--- src/rtl/span_margin_seq_if.sv ---
// span_margin_seq_if: Avalon-MM style register bus between a host and span_margin_seq.
//   chipselect/write/read/offset/writeData : host -> slave access strobes, word offset and write data
//   readData                               : slave -> host registered read data
//   irq                                    : slave -> host level interrupt
interface span_margin_seq_if #(
    parameter int DATA_W = 16,
    parameter int ADDR_W = 6
);
    logic              chipselect;
    logic              write;
    logic              read;
    logic [ADDR_W-1:0] offset;
    logic [DATA_W-1:0] writeData;
    logic [DATA_W-1:0] readData;
    logic              irq;

    modport master (
        output chipselect, write, read, offset, writeData,
        input  readData, irq
    );

    modport slave (
        input  chipselect, write, read, offset, writeData,
        output readData, irq
    );
endinterface

--- src/rtl/span_margin_seq.sv ---
// span_margin_seq: SPAN initial-margin front end, a register slave that sequences scan, spread
// and cross-commodity engines and forms a saturating margin sum.
//   clk, reset                   : clock, synchronous active-high reset
//   bus (slave)                  : register access, registered readData, level irq
//   psr, positions, maturities   : configuration presented to the engines
//   *_start / *_done / *_res     : per-engine one-cycle start pulse, completion strobe and result
module span_margin_seq #(
    parameter int DATA_W   = 16,
    parameter int N_MONTHS = 8,
    parameter int ADDR_W   = 6,
    parameter int TIMEOUT  = 1024
) (
    input  logic                       clk,
    input  logic                       reset,
    span_margin_seq_if.slave           bus,
    output logic [DATA_W-1:0]          psr,
    output logic [N_MONTHS*DATA_W-1:0] positions,
    output logic [N_MONTHS*8-1:0]      maturities,
    output logic                       scan_start,
    output logic                       spread_start,
    output logic                       cross_start,
    input  logic                       scan_done,
    input  logic                       spread_done,
    input  logic                       cross_done,
    input  logic [DATA_W-1:0]          scan_res,
    input  logic [DATA_W-1:0]          spread_res,
    input  logic [DATA_W-1:0]          cross_res
);
    localparam logic [2:0] IDLE   = 3'd0;
    localparam logic [2:0] SCAN   = 3'd1;
    localparam logic [2:0] SPREAD = 3'd2;
    localparam logic [2:0] CROSS  = 3'd3;
    localparam logic [2:0] SUM    = 3'd4;
    localparam logic [2:0] DONE   = 3'd5;
    localparam logic [2:0] ERR    = 3'd6;
    localparam int CW = $clog2(TIMEOUT + 1);
    // one extra offset bit so the end of the maturity window never wraps to zero
    localparam int AW = ADDR_W + 1;

    logic [2:0]        state_q, state_d;
    logic [CW-1:0]     cnt_q, cnt_d;
    logic [DATA_W-1:0] rd_q, rd_d;
    logic [DATA_W-1:0] psr_q, margin_q, scan_q, spread_q, cross_q;
    logic [DATA_W-1:0] pos_q [N_MONTHS];
    logic [7:0]        mat_q [N_MONTHS];
    logic              irq_en_q, done_q, ovf_q, to_q, wr_err_q;
    logic              scan_start_q, spread_start_q, cross_start_q;
    logic [AW-1:0]     off;
    logic              wr_en, rd_en, busy, waiting, tmo, ctrl_wr, start_wr, cfg_wr, clr, sat;
    logic [DATA_W+1:0] sum;

    assign off      = {1'b0, bus.offset};
    assign wr_en    = bus.chipselect & bus.write;
    // a read paired with a write is treated as a pure write
    assign rd_en    = bus.chipselect & bus.read & ~bus.write;
    assign busy     = state_q inside {SCAN, SPREAD, CROSS, SUM};
    assign waiting  = state_q inside {SCAN, SPREAD, CROSS};
    assign tmo      = waiting & (cnt_q == CW'(TIMEOUT - 1));
    assign ctrl_wr  = wr_en & (off == AW'(0));
    assign start_wr = ctrl_wr & bus.writeData[0] & (state_q == IDLE);
    assign cfg_wr   = wr_en & ((off == AW'(2)) | ((off >= AW'(8)) & (off < AW'(8 + 2*N_MONTHS))));
    assign clr      = (rd_en & (off == AW'(1))) | (ctrl_wr & bus.writeData[2]) | start_wr;
    assign sum      = {2'b00, scan_q} + {2'b00, spread_q} + {2'b00, cross_q};
    assign sat      = |sum[DATA_W +: 2];

    // an engine done wins over a timeout landing on the same cycle
    always_comb begin
        state_d = state_q;
        case (state_q)
            IDLE:    state_d = start_wr ? SCAN : IDLE;
            SCAN:    state_d = scan_done ? SPREAD : tmo ? ERR : SCAN;
            SPREAD:  state_d = spread_done ? CROSS : tmo ? ERR : SPREAD;
            CROSS:   state_d = cross_done ? SUM : tmo ? ERR : CROSS;
            SUM:     state_d = DONE;
            default: state_d = IDLE;
        endcase
        cnt_d = (waiting && state_d == state_q) ? cnt_q + 1'b1 : '0;
    end

    always_comb begin
        rd_d = '0;
        case (off)
            AW'(0):  rd_d = DATA_W'(irq_en_q);
            AW'(1):  rd_d = DATA_W'({wr_err_q, to_q, ovf_q, done_q, busy});
            AW'(2):  rd_d = psr_q;
            AW'(3):  rd_d = margin_q;
            AW'(4):  rd_d = scan_q;
            AW'(5):  rd_d = spread_q;
            AW'(6):  rd_d = cross_q;
            default: rd_d = '0;
        endcase
        for (int k = 0; k < N_MONTHS; k++) begin
            if (off == AW'(8 + k)) rd_d = pos_q[k];
            if (off == AW'(8 + N_MONTHS + k)) rd_d = DATA_W'(mat_q[k]);
        end
    end

    always_ff @(posedge clk) begin
        if (reset) begin
            state_q        <= IDLE;
            cnt_q          <= '0;
            rd_q           <= '0;
            psr_q          <= '0;
            margin_q       <= '0;
            scan_q         <= '0;
            spread_q       <= '0;
            cross_q        <= '0;
            irq_en_q       <= 1'b0;
            done_q         <= 1'b0;
            ovf_q          <= 1'b0;
            to_q           <= 1'b0;
            wr_err_q       <= 1'b0;
            scan_start_q   <= 1'b0;
            spread_start_q <= 1'b0;
            cross_start_q  <= 1'b0;
            for (int k = 0; k < N_MONTHS; k++) begin
                pos_q[k] <= '0;
                mat_q[k] <= '0;
            end
        end else begin
            state_q        <= state_d;
            cnt_q          <= cnt_d;
            scan_start_q   <= start_wr;
            spread_start_q <= (state_q == SCAN) && (state_d == SPREAD);
            cross_start_q  <= (state_q == SPREAD) && (state_d == CROSS);
            if (state_q == SCAN && scan_done) scan_q <= scan_res;
            if (state_q == SPREAD && spread_done) spread_q <= spread_res;
            if (state_q == CROSS && cross_done) cross_q <= cross_res;
            if (state_q == SUM) margin_q <= sat ? '1 : sum[DATA_W-1:0];
            if (ctrl_wr) irq_en_q <= bus.writeData[1];
            if (cfg_wr && !busy && off == AW'(2)) psr_q <= bus.writeData;
            for (int k = 0; k < N_MONTHS; k++) begin
                if (cfg_wr && !busy && off == AW'(8 + k)) pos_q[k] <= bus.writeData;
                if (cfg_wr && !busy && off == AW'(8 + N_MONTHS + k)) mat_q[k] <= bus.writeData[7:0];
            end
            // sticky flags: a new event on the clearing cycle still sets the flag
            done_q   <= (state_q == SUM) | (state_d == ERR) | (done_q & ~clr);
            ovf_q    <= ((state_q == SUM) & sat) | (ovf_q & ~clr);
            to_q     <= (state_d == ERR) | (to_q & ~clr);
            wr_err_q <= (cfg_wr & busy) | (wr_err_q & ~clr);
            if (rd_en) rd_q <= rd_d;
        end
    end

    for (genvar i = 0; i < N_MONTHS; i++) begin : g_flat
        assign positions[i*DATA_W +: DATA_W] = pos_q[i];
        assign maturities[i*8 +: 8]          = mat_q[i];
    end

    assign psr          = psr_q;
    assign scan_start   = scan_start_q;
    assign spread_start = spread_start_q;
    assign cross_start  = cross_start_q;
    assign bus.readData = rd_q;
    assign bus.irq      = irq_en_q & done_q;
endmodule

--- src/flat_wrapper.sv ---
// flat-port wrapper written by rule: the top's interface ports become plain ports
module span_margin_seq_flat 
#(
    parameter int DATA_W   = 16,
    parameter int N_MONTHS = 8,
    parameter int ADDR_W   = 6,
    parameter int TIMEOUT  = 1024
)
  (clk, reset, psr, positions, maturities, scan_start, spread_start, cross_start, scan_done, spread_done, cross_done, scan_res, spread_res, cross_res, bus_chipselect, bus_write, bus_read, bus_offset, bus_writeData, bus_readData, bus_irq);
  span_margin_seq_if #(.DATA_W(DATA_W), .ADDR_W(ADDR_W)) bus_i ();
  input  logic clk;
  input  logic reset;
  output logic [DATA_W-1:0] psr;
  output logic [N_MONTHS*DATA_W-1:0] positions;
  output logic [N_MONTHS*8-1:0] maturities;
  output logic scan_start;
  output logic spread_start;
  output logic cross_start;
  input  logic scan_done;
  input  logic spread_done;
  input  logic cross_done;
  input  logic [DATA_W-1:0] scan_res;
  input  logic [DATA_W-1:0] spread_res;
  input  logic [DATA_W-1:0] cross_res;
  input wire logic [$bits(bus_i.chipselect)-1:0] bus_chipselect;
  input wire logic [$bits(bus_i.write)-1:0] bus_write;
  input wire logic [$bits(bus_i.read)-1:0] bus_read;
  input wire logic [$bits(bus_i.offset)-1:0] bus_offset;
  input wire logic [$bits(bus_i.writeData)-1:0] bus_writeData;
  output wire logic [$bits(bus_i.readData)-1:0] bus_readData;
  output wire logic [$bits(bus_i.irq)-1:0] bus_irq;
  assign bus_i.chipselect = bus_chipselect;
  assign bus_i.write = bus_write;
  assign bus_i.read = bus_read;
  assign bus_i.offset = bus_offset;
  assign bus_i.writeData = bus_writeData;
  assign bus_readData = bus_i.readData;
  assign bus_irq = bus_i.irq;
  span_margin_seq #(.DATA_W(DATA_W), .N_MONTHS(N_MONTHS), .ADDR_W(ADDR_W), .TIMEOUT(TIMEOUT)) u_core (.clk(clk), .reset(reset), .bus(bus_i), .psr(psr), .positions(positions), .maturities(maturities), .scan_start(scan_start), .spread_start(spread_start), .cross_start(cross_start), .scan_done(scan_done), .spread_done(spread_done), .cross_done(cross_done), .scan_res(scan_res), .spread_res(spread_res), .cross_res(cross_res));
endmodule
--- config.mk ---
export PLATFORM = asap7
export DESIGN_NAME = span_margin_seq_flat
export DESIGN_NICKNAME = d
export VERILOG_FILES = /design/src/rtl/span_margin_seq_if.sv /design/src/rtl/span_margin_seq.sv /design/src/flat_wrapper.sv
export SDC_FILE = /design/constraint.sdc
export NUM_CORES = 1
export LEC_CHECK = 0
export ABC_AREA = 1
export BUFFER_PORTS_ARGS = -buffer_cell BUFx2_ASAP7_75t_R
export CAP_MARGIN = 40
export CORE_UTILIZATION = 55
export CORNER = BC
export CTS_BUF_LIST = BUFx8_ASAP7_75t_R
export DETAILED_ROUTE_END_ITERATION = 7
export HOLD_SLACK_MARGIN = 3.0
export PLACE_DENSITY_LB_ADDON = 0.05
export SYNTH_ARGS = -nofsm -noshare
export SYNTH_HDL_FRONTEND = slang
export SYNTH_SLANG_ARGS = --single-unit
--- constraint.sdc ---
# times in ps, capacitances in fF
create_clock -name clk -period 730 [get_ports clk]
set_input_delay 109.5 -clock clk [delete_from_list [all_inputs] [get_ports clk]]
set_output_delay 109.5 -clock clk [all_outputs]
set_load 0.5 [all_outputs]
; Yosys cells after proc, flatten, opt, wreduce, memory -nomap -nowiden
; Memories as Yosys holds them, arrays and structs flattened.
; Index checks and enable logic that the tools add are counted.
[classes]
n_addsub = 3
n_bitwise = 45
n_mux = 92
n_eq_ne = 31
n_lt_le_gt_ge = 2
n_reduce_logical = 31
[op_table]
columns = cell, n
row1 = two-way mux 16 bit, 25
row2 = one-hot mux 16 bit (7 select lines), 1
row3 = two-way mux 8 bit, 8
row4 = two-way mux 1 bit, 51
row5 = "equality test 6 x 4 -> 1 bit, second input constant", 8
row6 = "equality test 6 x 5 -> 1 bit, second input constant", 8
row7 = logical AND 1 bit, 24
row8 = bitwise OR 1 bit, 24
row9 = adder 18 x 16 -> 18 bit, 1
row10 = AND 1 bit, 18
row11 = "equality test 6 x 3 -> 1 bit, second input constant", 3
row12 = two-way mux 3 bit, 6
row13 = adder 16 x 16 -> 17 bit, 1
row14 = one-hot mux 3 bit (5 select lines), 1
row15 = "equality test 3 x 2 -> 1 bit, second input constant", 4
row16 = "equality test 6 x 2 -> 1 bit, second input constant", 2
row17 = "adder 11 x 1 -> 11 bit, second input constant", 1
row18 = "equality test 11 x 10 -> 1 bit, second input constant", 1
row19 = zero test 7 bit, 1
row20 = "equality test 3 bit, second input constant", 2
row21 = "equality test 6 x 1 -> 1 bit, second input constant", 1
row22 = "greater-or-equal comparator 6 x 4 -> 1 bit, second input constant", 1
row23 = "less-than comparator 6 x 5 -> 1 bit, second input constant", 1
row24 = nonzero test 4 bit, 1
row25 = 7 further kinds, 10
[word_totals]
inputBits = 78
register_bits = 118
output_inout_bits = 228
mem_count = 2
word_cells = 222
mem_bits_rw = 192
[memory_table]
columns = name, depth, word_bits, rd, rd_clocked_by_memory_dff, wr, line
row1 = u_core.pos_q, 8, 16, 8, 0, 8, span_margin_seq.sv:44  ; logic [DATA_W-1:0] pos_q [N_MONTHS];
row2 = u_core.mat_q, 8, 8, 8, 0, 8, span_margin_seq.sv:45  ; logic [7:0] mat_q [N_MONTHS];

; Logic depth before layout (Yosys ltp)
; Gate-level depths: netlist (run 1).
[depth]
ltp_word = 19
mapped_depth = 19
depth_no_buf = 17

; Worst setup path before layout (run 1)
; No wires, ideal clock.
[synth_path]
kind = register -> register
start = register u_core.spread_q[2]
end = register u_core.margin_q[0]
setup_time_ps = 15.3
arrival_time_ps = 371.3
path_buffers = 1
path_slack_ps = 343.4
stages_incl_launch_ff = 15
required_time_ps = 714.7
period_less_slack_ps = 386.6
cell_sequence = DFFHQNx1 -> NOR2x1 -> INVx1 -> OAI21x1 -> NAND3x1 -> NAND2x2 -> AO21x1 -> FAx1 -> XOR2x2 -> AND2x2 -> AOI21x1 -> OAI21x1 -> NOR2x2 -> BUFx6f -> AOI21x1
[synth_via]
elab_chain_len = 4
[synth_lines]
columns = element, line
row1 = from (decl), span_margin_seq.sv:43  ; logic [DATA_W-1:0] psr_q, margin_q, scan_q, spread_q, cross_q;
row2 = from (signal assigned), span_margin_seq.sv:127  ; if (state_q == SPREAD && spread_done) spread_q <= spread_res;
row3 = adder 16 x 16 -> 17 bit, span_margin_seq.sv:63  ; assign sum = {2'b00, scan_q} + {2'b00, spread_q} + {2'b00, cross_q};
row4 = adder 18 x 16 -> 18 bit, span_margin_seq.sv:63
row5 = OR reduction 2 bit, span_margin_seq.sv:64  ; assign sat = |sum[DATA_W +: 2];
row6 = two-way mux 16 bit, span_margin_seq.sv:129  ; if (state_q == SUM) margin_q <= sat ? '1 : sum[DATA_W-1:0];
row7 = to (signal assigned), span_margin_seq.sv:129
row8 = to (decl), span_margin_seq.sv:43
; Every way passes these cells.
; A chain may end at the register's enable or synchronous reset.

; Worst setup path in the final report (run 1)
[layout_path]
start = register u_core.spread_q[2]
end = register u_core.margin_q[4]
[layout_via]
elab_chain_len = 4
[layout_lines]
columns = element, line
row1 = adder 16 x 16 -> 17 bit (*), span_margin_seq.sv:63
row2 = adder 18 x 16 -> 18 bit (*), span_margin_seq.sv:63
row3 = OR reduction 2 bit, span_margin_seq.sv:64
row4 = two-way mux 16 bit (*), span_margin_seq.sv:129
; Mark *: on every way between the ends. The rest lies on a longest branch, timed or not.

==> parameters.txt, run 1 <==
Parameter                              Value

STA
  Setup repair after global routing missed its margin    no
  Min Clock Period, post-route    437 ps
  Maximum operating frequency    2290 MHz
  Worst-case clock skew    4.43 ps
  Worst hold-check slack    43.4 ps
  Worst-margin pin slew    186 ps
  Worst slew margin relative to its limit    0.420
  Hold violation total from the final report    0
  Final setup fails    0
  Total negative setup slack    0 ps
  Final worst-path cycle share    0.598
  Final WS setup    293 ps
  Number of pins exceeding their max-slew limit in the final report    0

Placement
  Final RePlAce weighted congestion    0.639
  Buffers on Ports    305
  Area after detailed placement    253 sq um
  Post-placement worst setup slack    272 ps
  Inst Count DP    2201
  Final HPWL from detailed placement    4960 um

Floorplanning
  Top-level port count    306
  FP Rows    75
  Die width    22.5 um
  Initial cell density of the core    0.560
  Die ar.    508 sq um
  Die Y    22.5 um
  Core area    414 sq um

CTS
  Clock insertion delay at the later pin of the skew report    64 ps
  Number of hold-repair buffers added at the cts stage    0
  Post-CTS Setup Inserts    0
  Post-cts sizing count    0
  Clock edge transition at the registers on the reported setup and hold paths    12 ps
  CTS tree    built
  Number of CTS-inserted buffers    37
  Clock tree root driver cell    BUFx8_ASAP7_75t_R
  Clock Sinks    310
  H-tree levels    2
  Buffers from clock root to sink, at most    3

Routing
  Drt pass-1 iters    4
  Average routed wire per standard cell    2.92 um
  Average vias per placed instance    8.22
  Wire length on M4    861 um
  Post-Route WL    6600 um
  DRT M2 WL    2210 um
  Remaining number of nets flagged by the antenna check after routing    0
  Initial DRC count    410
  Total via count in the routed design    18618
  Count of unresolved DRC violations after routing    0
  WL M3    3220 um

Synthesis
  Yosys cell types    37
  Area fraction of the dominant cell type after synthesis    0.390
  Syn nets    1932
  Async SR Flop Fraction    0
  Largest area contributor in the synthesized netlist    DFFHQNx1_ASAP7_75t_R
  Cell with the most instances after synthesis    INVx1_ASAP7_75t_R
  Top cells by count, synth    363 x INVx1_ASAP7_75t_R, 310 x DFFHQNx1_ASAP7_75t_R, 176 x NAND2x1_ASAP7_75t_R
  Leading post-synthesis cells by cell area    DFFHQNx1_ASAP7_75t_R 39%, AO32x1_ASAP7_75t_R 7.3%, INVx1_ASAP7_75t_R 6.8%, NAND2x1_ASAP7_75t_R 6.6%, NOR2x1_ASAP7_75t_R 4.7%
  Main flop type after synthesis    DFFHQNx1_ASAP7_75t_R
  Post-synthesis register bit count    310
  Cell area after synthesis    232 sq um
  Sequential fraction of the synthesis area    0.390
  Post-synthesis cell count    1849
  Count of synthesis-stage warnings from yosys    1
  Mean cell area of the mapped netlist    0.125 sq um

Pwr
  Leakage    170 nW
  Logic pwr share    0.068
  Portion of total power attributed to sequential cells    0.513
  Fraction of power consumed by the clock network    0.419
  Largest voltage drop on the vdd net    0.00201 V
  Pwr dens    4920 mW/mm^2
  Design internal power    991 uW
  Switching power total    300 uW
  Switch share    0.232
  Pwr Total    1.29 mW

Final layout
  Count of placed standard cells in the final layout, fillers left out    2265
  Area used by multi-input combinational logic    117 sq um
  Fraction of final layout cells sized beyond drive strength 1    0.277
  Total of fill cells in the finished design    2324
  Final non-filler cell area    263 sq um
  Post-layout util    0.633
  Area Overhead vs Synth    13.2%
  Register cell area after layout    90.4 sq um
  Net count, final    2173
  Inserted Diodes    0

Critical path
  Library cell contributing the largest single delay on the critical path    FAx1_ASAP7_75t_R
  Data arrival time of the worst path    487 ps
  Worst Path Max Fanout    16
  Crit start category    register
  Delay of the slowest cell on the worst path    68 ps
  Classification of the worst setup path    reg2reg
  Count of buffer and inverter cells on the critical path    1
  CP required    781 ps
  Kind of cell adding the most delay to the critical path    simple AND/OR/NAND/NOR gates
  Worst-path cell chain    NOR2x1 -> INVx1 -> OAI21x1 -> NAND3x1 -> NAND2x2 -> AO21x1 -> FAx1 -> XOR2x2 -> AND2x2 -> AOI21x1 -> OAI21x1 -> NOR2x2 -> AOI21x1
  Critical Path Sink Type    register

Global route
  Wire length of the first global-routing pass    9570 um
  Grt total ovfl    0
  Pin count of the biggest net entering global routing    82
  Gr usage total    0.152
  Number of global-route vias before repair    16573

Hold path
  Worst hold path class    reg2reg

Flow run
  Max-cap check violation count    0

Outcome
  Run status    finished clean
==> cells in the final DEF, fill, tap and decap left out, drive strengths merged, types with 28 or more instances in the layout <==
cell type | synthesis | final
AND2 | 44 | 44
AND3 | 29 | 29
AO21 | 82 | 82
AO22 | 31 | 31
AO32 | 146 | 146
AOI21 | 80 | 80
AOI22 | 28 | 28
AOI221 | 30 | 30
BUF | 117 | 367
DFFHQN | 310 | 310
INV | 364 | 380
NAND2 | 181 | 181
NOR2 | 131 | 131
OA21 | 79 | 79
OA211 | 32 | 32
OAI21 | 44 | 44
==> area by class of cell <==
type,instances,area share
clock buffers,48,0.0320
clock inverters,16,0.00333
inverters,364,0.0608
multi-input cells,1058,0.446
flip-flops and latches,310,0.344
well taps,150,0.0167
repair buffers,319,0.0974
==> power by group through the flow <==
stage / clock network (mW) / logic [mW] / registers [mW]
3_5_place_dp: 0 / 0.0870 / 0.681
5_1_grt: 0.562 / 0.0913 / 0.662
3_3_place_gp: 0 / 0.0841 / 0.681
4_1_cts: 0.542 / 0.0874 / 0.662
2_1_floorplan: 0 / 0.0552 / 0.680
6_report: 0.541 / 0.0878 / 0.662
==> layer usage <==
metal  global-route usage  share of wire
M7               0.000888        0.00061
M6                      0        0.00015
M5                 0.0441          0.046
M4                 0.0499           0.13
M3                  0.318           0.49
M2                  0.329           0.33
==> cells by family after synthesis <==
| group | count (synthesis) | share of synthesized area |
|---|---|---|
| buf+inv | 481 | 0.106 |
| simple gates | 437 | 0.176 |
| xor+xnor | 38 | 0.0263 |
| compound gates | 576 | 0.296 |
| flops | 310 | 0.390 |
| fa+ha+maj | 7 | 0.00553 |
==> worst paths after layout <==
check	startpoint	end	slack, ps	cells after the start
max	u_core.spread_q[2]	u_core.margin_q[4]	293	13
min reg2reg	u_core.bus.readData[2]	u_core.bus.readData[2]	43	1
min	u_core.bus.readData[2]	u_core.bus.readData[2]	43	1
max reg2reg	u_core.spread_q[2]	u_core.margin_q[4]	293	13
==> state kept, by name, summed over array words and instances, names as in the netlist, 3 cells and up <==
| signal | flops |
|---|---|
| u_core.bus.readData | 16 |
| u_core.cnt_q | 11 |
| u_core.cross_q | 16 |
| u_core.margin_q | 16 |
| u_core.mat_q | 64 |
| u_core.pos_q | 128 |
| u_core.psr | 16 |
| u_core.scan_q | 16 |
| u_core.spread_q | 16 |
| u_core.state_q | 3 |
(Power assumes the default switching activity.)
==> run 2, diff against run 1 <==
==> constraint.sdc (replaced) <==
# times in ps, capacitances in fF
create_clock -name clk -period 450 [get_ports clk]
set_input_delay 67.5 -clock clk [delete_from_list [all_inputs] [get_ports clk]]
set_output_delay 67.5 -clock clk [all_outputs]
set_load 0.5 [all_outputs]
==> parameters.txt, run 2 (synthesis results as in run 1) <==
Parameter                              Value

Final layout
  Register cell area after layout    90.4 sq um (unchanged)
  Inserted Diodes    0 (unchanged)
  Most common cell after layout, fill and taps aside    INVx1_ASAP7_75t_R
  Post-layout util    0.629 (-0.00415)
  Area Overhead vs Synth    12.4%
  Biggest registers after layout    u_core.pos_q: 128 flops, u_core.mat_q: 64 flops
  Net count, final    2185 (+0.55%)
  Number of flip-flops in the largest register    128 (unchanged)
  Count of placed standard cells in the final layout, fillers left out    2275 (+0.44%)
  Fraction of final layout cells sized beyond drive strength 1    0.277 (+0.000581)
  Total of fill cells in the finished design    2308 (-0.69%)
  Register ranked first by flip-flop count    u_core.pos_q
  Most frequent cells in the layout    378 x INVx1_ASAP7_75t_R, 310 x DFFHQNx1_ASAP7_75t_R, 305 x BUFx2_ASAP7_75t_R
  Area used by multi-input combinational logic    117 sq um (unchanged)

STA
  Number of pins exceeding their max-slew limit in the final report    0 (unchanged)
  Hold violation total from the final report    0 (unchanged)
  Maximum operating frequency    2370 MHz (+3.5%)
  Worst-margin pin slew    154 ps (-31.1 ps)
  Worst hold-check slack    17.8 ps (-25.6 ps)
  Min Clock Period, post-route    422 ps (-14.8 ps)
  Final setup fails    0 (unchanged)
  Worst-case clock skew    3.88 ps (-0.554 ps)
  Total negative setup slack    0 ps (unchanged)
  Worst slew margin relative to its limit    0.518 (+0.0973)
  Final worst-path cycle share    0.938 (+0.339)
  Setup repair after global routing missed its margin    no
  Final WS setup    28.1 ps (-265 ps)

Critical path
  Crit start category    register
  Classification of the worst setup path    reg2reg
  Data arrival time of the worst path    473 ps (-14 ps)
  CP required    501 ps (-279 ps)
  Critical Path Sink Type    register
  Number of cell instances on the worst register-to-register path    13 (unchanged)
  Worst Path Max Fanout    16 (unchanged)
  Register-to-register setup slack    28 ps (-265 ps)

Pwr
  Design internal power    1.56 mW (+57%)
  Logic pwr share    0.069 (about the same)
  Pwr dens    7830 mW/mm^2 (+59%)
  Switch share    0.237 (+0.00512)
  Fraction of power consumed by the clock network    0.406 (-0.013)
  Leakage    167 nW (-1.6%)
  Largest voltage drop on the vdd net    0.00316 V (+58%)
  Switching power total    485 uW (+62%)
  Portion of total power attributed to sequential cells    0.525 (+0.012)

Routing
  Drt pass-1 iters    4 (unchanged)
  Total via count in the routed design    18671 (+0.28%)
  Remaining number of nets flagged by the antenna check after routing    0 (unchanged)
  Average routed wire per standard cell    2.91 um (-0.29%)
  Count of unresolved DRC violations after routing    0 (unchanged)
  Post-Route WL    6610 um (+0.15%)
  Initial DRC count    467 (+14%)
  Average vias per placed instance    8.21 (-0.16%)

CTS
  Clock edge transition at the registers on the reported setup and hold paths    12 ps (about the same)
  Clock Sinks    310 (unchanged)
  Buffers from clock root to sink, at most    3 (unchanged)
  Post-CTS Setup Inserts    0 (unchanged)
  Number of hold-repair buffers added at the cts stage    0 (unchanged)
  Clock insertion delay at the later pin of the skew report    64 ps (about the same)
  Clock tree root driver cell    BUFx8_ASAP7_75t_R
  CTS tree    built
  H-tree levels    2 (unchanged)
  Post-cts sizing count    0 (unchanged)
  Number of CTS-inserted buffers    38 (+2.7%)

Floorplanning
  Die width    22.5 um (unchanged)
  Initial cell density of the core    0.560 (unchanged)
  Core area    414 sq um (unchanged)
  Top-level port count    306 (unchanged)
  Die ar.    508 sq um (unchanged)
  Die Y    22.5 um (unchanged)
  FP Rows    75 (unchanged)

Global route
  Gr usage total    0.152 (-0.000214)
  Grt total ovfl    0 (unchanged)
  Pin count of the biggest net entering global routing    53 (-35%)
  Wire length of the first global-routing pass    9550 um (-0.25%)
  Number of global-route vias before repair    16368 (-1.2%)

Placement
  Post-placement worst setup slack    33.6 ps (-239 ps)
  Buffers on Ports    305 (unchanged)
  Final RePlAce weighted congestion    0.617 (-3.4%)
  Final HPWL from detailed placement    4980 um (+0.51%)
  Inst Count DP    2212 (+0.50%)

Hold path
  Worst hold path class    in2reg
  Hold Path Cell Cnt    2 (+1)

Outcome
  Run status    finished clean

Flow run
  Max-cap check violation count    0 (unchanged)
-- run 2: changes by cell type in the layout (fill, tap and decap cells not counted) --
cell	before	now
BUFx3_ASAP7_75t_R	2	23
BUFx12f_ASAP7_75t_R	7	0
INVx1_ASAP7_75t_R	372	378
BUFx8_ASAP7_75t_R	48	43
BUFx16f_ASAP7_75t_R	3	0
INVx2_ASAP7_75t_R	6	3
BUFx10_ASAP7_75t_R	1	0
BUFx6f_ASAP7_75t_R	1	2
INVx4_ASAP7_75t_R	1	2
-- run 2: metal layers --
metal / routed length [um] / global-route usage / part of all wire / vias up
M1: - / - / - / 6790
M2: 2310 / 0.335 / 0.35 / 10257
M3: 3260 / 0.317 / 0.49 / 1342
M4: 794 / 0.0489 / 0.12 / 282
M5: 248 / 0.0377 / 0.038 / 0
M6: 0 / 0 / 0 / 0
M7: 0 / 0 / 0 / -
-- run 2: critical path, cell delays in order, from the launching register on --
cell and delay [ps]:
DFFHQNx1_ASAP7_75t_R 53, NOR2x1_ASAP7_75t_R 30, INVx1_ASAP7_75t_R 15, OAI21x1_ASAP7_75t_R 24, NAND3x1_ASAP7_75t_R 40, NAND2x2_ASAP7_75t_R 12, AO21x1_ASAP7_75t_R 23, FAx1_ASAP7_75t_R 65
XOR2x2_ASAP7_75t_R 42, AND2x2_ASAP7_75t_R 20, AOI21x1_ASAP7_75t_R 9, OAI21x1_ASAP7_75t_R 17, NOR2x2_ASAP7_75t_R 33, AOI21x1_ASAP7_75t_R 16
-- run 2: cell type report --
cell class              instances  share of cell area
clock buffers                  43              0.0288
multi-input cells            1058               0.449
well taps                     150              0.0168
flip-flops and latches        310               0.347
clock inverters                20             0.00403
inverters                     364              0.0612
repair buffers                330              0.0941
-- run 2: stage by stage --
stage	area [sq um]	total power, mW
5_1_grt	261	2.08
3_3_place_gp	252	1.24
2_1_floorplan	232	1.19
4_1_cts	261	2.04
3_5_place_dp	252	1.24
6_report	261	2.04
-- run 2: power by group through the flow --
stage / clock network, mW / registers (mW) / logic, mW
after detailed placement: 0 / 1.10 / 0.139
after CTS: 0.828 / 1.07 / 0.140
after global placement: 0 / 1.10 / 0.139
final: 0.829 / 1.07 / 0.140
after floorplan: 0 / 1.10 / 0.0895
after global routing: 0.862 / 1.07 / 0.146
-- run 2: final timing paths --
kind | start | endpoint
max | u_core.spread_q[2] | u_core.margin_q[3]
min | cross_res[11] | u_core.cross_q[11]
max reg2reg | u_core.spread_q[2] | u_core.margin_q[3]
min reg2reg | u_core.bus.readData[4] | u_core.bus.readData[4]
==> run 3, diff against run 2 <==
--- a/config.mk
+++ b/config.mk
@@ -8,6 +8,7 @@
 export ABC_AREA = 1
 export BUFFER_PORTS_ARGS = -buffer_cell BUFx2_ASAP7_75t_R
 export CAP_MARGIN = 40
+export CORE_MARGIN = 1.5
 export CORE_UTILIZATION = 55
 export CORNER = BC
 export CTS_BUF_LIST = BUFx8_ASAP7_75t_R
==> parameters.txt, run 3 (synthesis results as in run 1) <==
Parameter                              Value

Global route
  Pin count of the biggest net entering global routing    77 (+45%)
  Wire length of the first global-routing pass    9870 um (+3.3%)
  Number of global-route vias before repair    16292 (-0.46%)
  Gr usage total    0.143 (-0.00922)
  Grt total ovfl    0 (unchanged)

STA
  Final setup fails    0 (unchanged)
  Min Clock Period, post-route    413 ps (-9.23 ps)
  Maximum operating frequency    2420 MHz (+2.2%)
  Final worst-path cycle share    0.917 (-0.0205)
  Number of pins exceeding their max-slew limit in the final report    0 (unchanged)
  Total negative setup slack    0 ps (unchanged)
  Worst-margin pin slew    148 ps (-6.11 ps)
  Worst slew margin relative to its limit    0.537 (+0.0191)
  Worst-case clock skew    4.57 ps (+0.688 ps)
  Hold violation total from the final report    0 (unchanged)
  Setup repair after global routing missed its margin    no
  Worst hold-check slack    17.6 ps (-0.126 ps)

CTS
  Number of hold-repair buffers added at the cts stage    0 (unchanged)
  Post-CTS Setup Inserts    0 (unchanged)
  Clock Sinks    310 (unchanged)
  CTS tree    built
  Number of CTS-inserted buffers    38 (unchanged)
  Clock tree root driver cell    BUFx8_ASAP7_75t_R
  H-tree levels    2 (unchanged)
  Post-cts sizing count    0 (unchanged)
  Clock edge transition at the registers on the reported setup and hold paths    13 ps (about the same)
  Buffers from clock root to sink, at most    3 (unchanged)
  Clock insertion delay at the later pin of the skew report    65 ps (about the same)

Routing
  WL M3    3340 um (+2.4%)
  Count of unresolved DRC violations after routing    0 (unchanged)
  Average vias per placed instance    8.15 (-0.70%)
  Drt pass-1 iters    4 (unchanged)
  DRT M2 WL    2330 um (+1.0%)
  Remaining number of nets flagged by the antenna check after routing    0 (unchanged)
  Post-Route WL    6850 um (+3.5%)
  Wire length on M4    927 um (+17%)
  Total via count in the routed design    18581 (-0.48%)
  Average routed wire per standard cell    3.00 um (+3.3%)
  Initial DRC count    467 (unchanged)

Final layout
  Most frequent cells in the layout    371 x INVx1_ASAP7_75t_R, 310 x DFFHQNx1_ASAP7_75t_R, 305 x BUFx2_ASAP7_75t_R
  Inserted Diodes    0 (unchanged)
  Number of flip-flops in the largest register    128 (unchanged)
  Net count, final    2184 (-0.046%)
  Most common cell after layout, fill and taps aside    INVx1_ASAP7_75t_R
  Area Overhead vs Synth    12.9%
  Biggest registers after layout    u_core.pos_q: 128 flops, u_core.mat_q: 64 flops
  Fraction of final layout cells sized beyond drive strength 1    0.282 (+0.00498)
  Register ranked first by flip-flop count    u_core.pos_q
  Post-layout util    0.630 (+0.000870)

Floorplanning
  Die Y    23.5 um (+4.4%)
  Initial cell density of the core    0.558 (-0.00147)
  Die width    23.5 um (+4.4%)
  Core area    416 sq um (+0.26%)
  Die ar.    554 sq um (+9.1%)
  FP Rows    75 (unchanged)
  Top-level port count    306 (unchanged)

Pwr
  Fraction of power consumed by the clock network    0.423 (+0.017)
  Switch share    0.242 (+0.00483)
  Switching power total    509 uW (+5.0%)
  Pwr dens    8030 mW/mm^2 (+2.5%)
  Leakage    168 nW (+0.44%)
  Largest voltage drop on the vdd net    0.00327 V (+3.4%)
  Logic pwr share    0.067 (-0.002)
  Pwr Total    2.10 mW (+2.9%)
  Design internal power    1.59 mW (+2.3%)
  Portion of total power attributed to sequential cells    0.510 (-0.015)

Critical path
  Worst Path Max Fanout    16 (unchanged)
  CP required    502 ps (about the same)
  Crit start category    register
  Classification of the worst setup path    reg2reg
  Critical Path Sink Type    register
  Data arrival time of the worst path    465 ps (-9 ps)

Placement
  Final RePlAce weighted congestion    0.604 (-2.1%)
  Final HPWL from detailed placement    5250 um (+5.4%)
  Buffers on Ports    305 (unchanged)

Flow run
  Max-cap check violation count    0 (unchanged)

Hold path
  Worst hold path class    in2reg

Outcome
  Run status    finished clean
## run 3: worst paths after layout
path / from / end / slack (ps) / cells after the start
max: u_core.spread_q[1] / u_core.margin_q[4] / 37 / 17
min: spread_res[10] / u_core.spread_q[10] / 18 / 3
min reg2reg: u_core.bus.readData[11] / u_core.bus.readData[11] / 43 / 1
max reg2reg: u_core.spread_q[1] / u_core.margin_q[4] / 37 / 17
## run 3: per-stage QoR
stage                     area, sq um  std cells  worst slack (ps)
after floorplan                   232       1849              63.4
after global placement            252       2211              46.0
after detailed placement          252       2211              41.8
after CTS                         262       2280              39.0
after global routing              262       2280              20.3
final                             262       2280              37.3
## run 3: worst max-delay path, cell delays in order (launching register included)
cell and delay [ps]:
DFFHQNx1_ASAP7_75t_R 54, INVx1_ASAP7_75t_R 23, FAx1_ASAP7_75t_R 60, FAx1_ASAP7_75t_R 23, INVx1_ASAP7_75t_R 15, FAx1_ASAP7_75t_R 31, INVx1_ASAP7_75t_R 18, NAND2x1_ASAP7_75t_R 14
OAI21x1_ASAP7_75t_R 11, AOI21x1_ASAP7_75t_R 14, NAND2x1_ASAP7_75t_R 9, AOI21x1_ASAP7_75t_R 13, AOI21x1_ASAP7_75t_R 14, OAI21x1_ASAP7_75t_R 20, AOI21x1_ASAP7_75t_R 10, OAI21x1_ASAP7_75t_R 17
NOR2x2_ASAP7_75t_R 33, AOI21x1_ASAP7_75t_R 15
## run 3: final cells by class
type,instances,area (sq um)
fill,2353,154
clock inverter,23,1.66
sequential,310,90.4
timing repair buffer,329,24.5
multi-input combinational,1058,117
tap,150,4.37
inverter,364,16.0
clock buffer,46,8.05
## run 3: power groups by stage
stage | clock [mW] | combinational, mW | sequential (mW)
5_1_grt | 0.922 | 0.146 | 1.07
3_5_place_dp | 0 | 0.139 | 1.10
3_3_place_gp | 0 | 0.139 | 1.10
6_report | 0.889 | 0.141 | 1.07
2_1_floorplan | 0 | 0.0895 | 1.10
4_1_cts | 0.889 | 0.140 | 1.07
## run 3: routing by layer
| metal | vias to the layer above | track usage | part of all wire |
|---|---|---|---|
| M3 | 1378 | 0.295 | 0.49 |
| M6 | 0 | 0 | 0 |
| M2 | 10147 | 0.305 | 0.34 |
| M7 | - | 0 | 0 |
| M4 | 262 | 0.0642 | 0.14 |
| M1 | 6794 | - | - |
| M5 | 0 | 0.0302 | 0.036 |
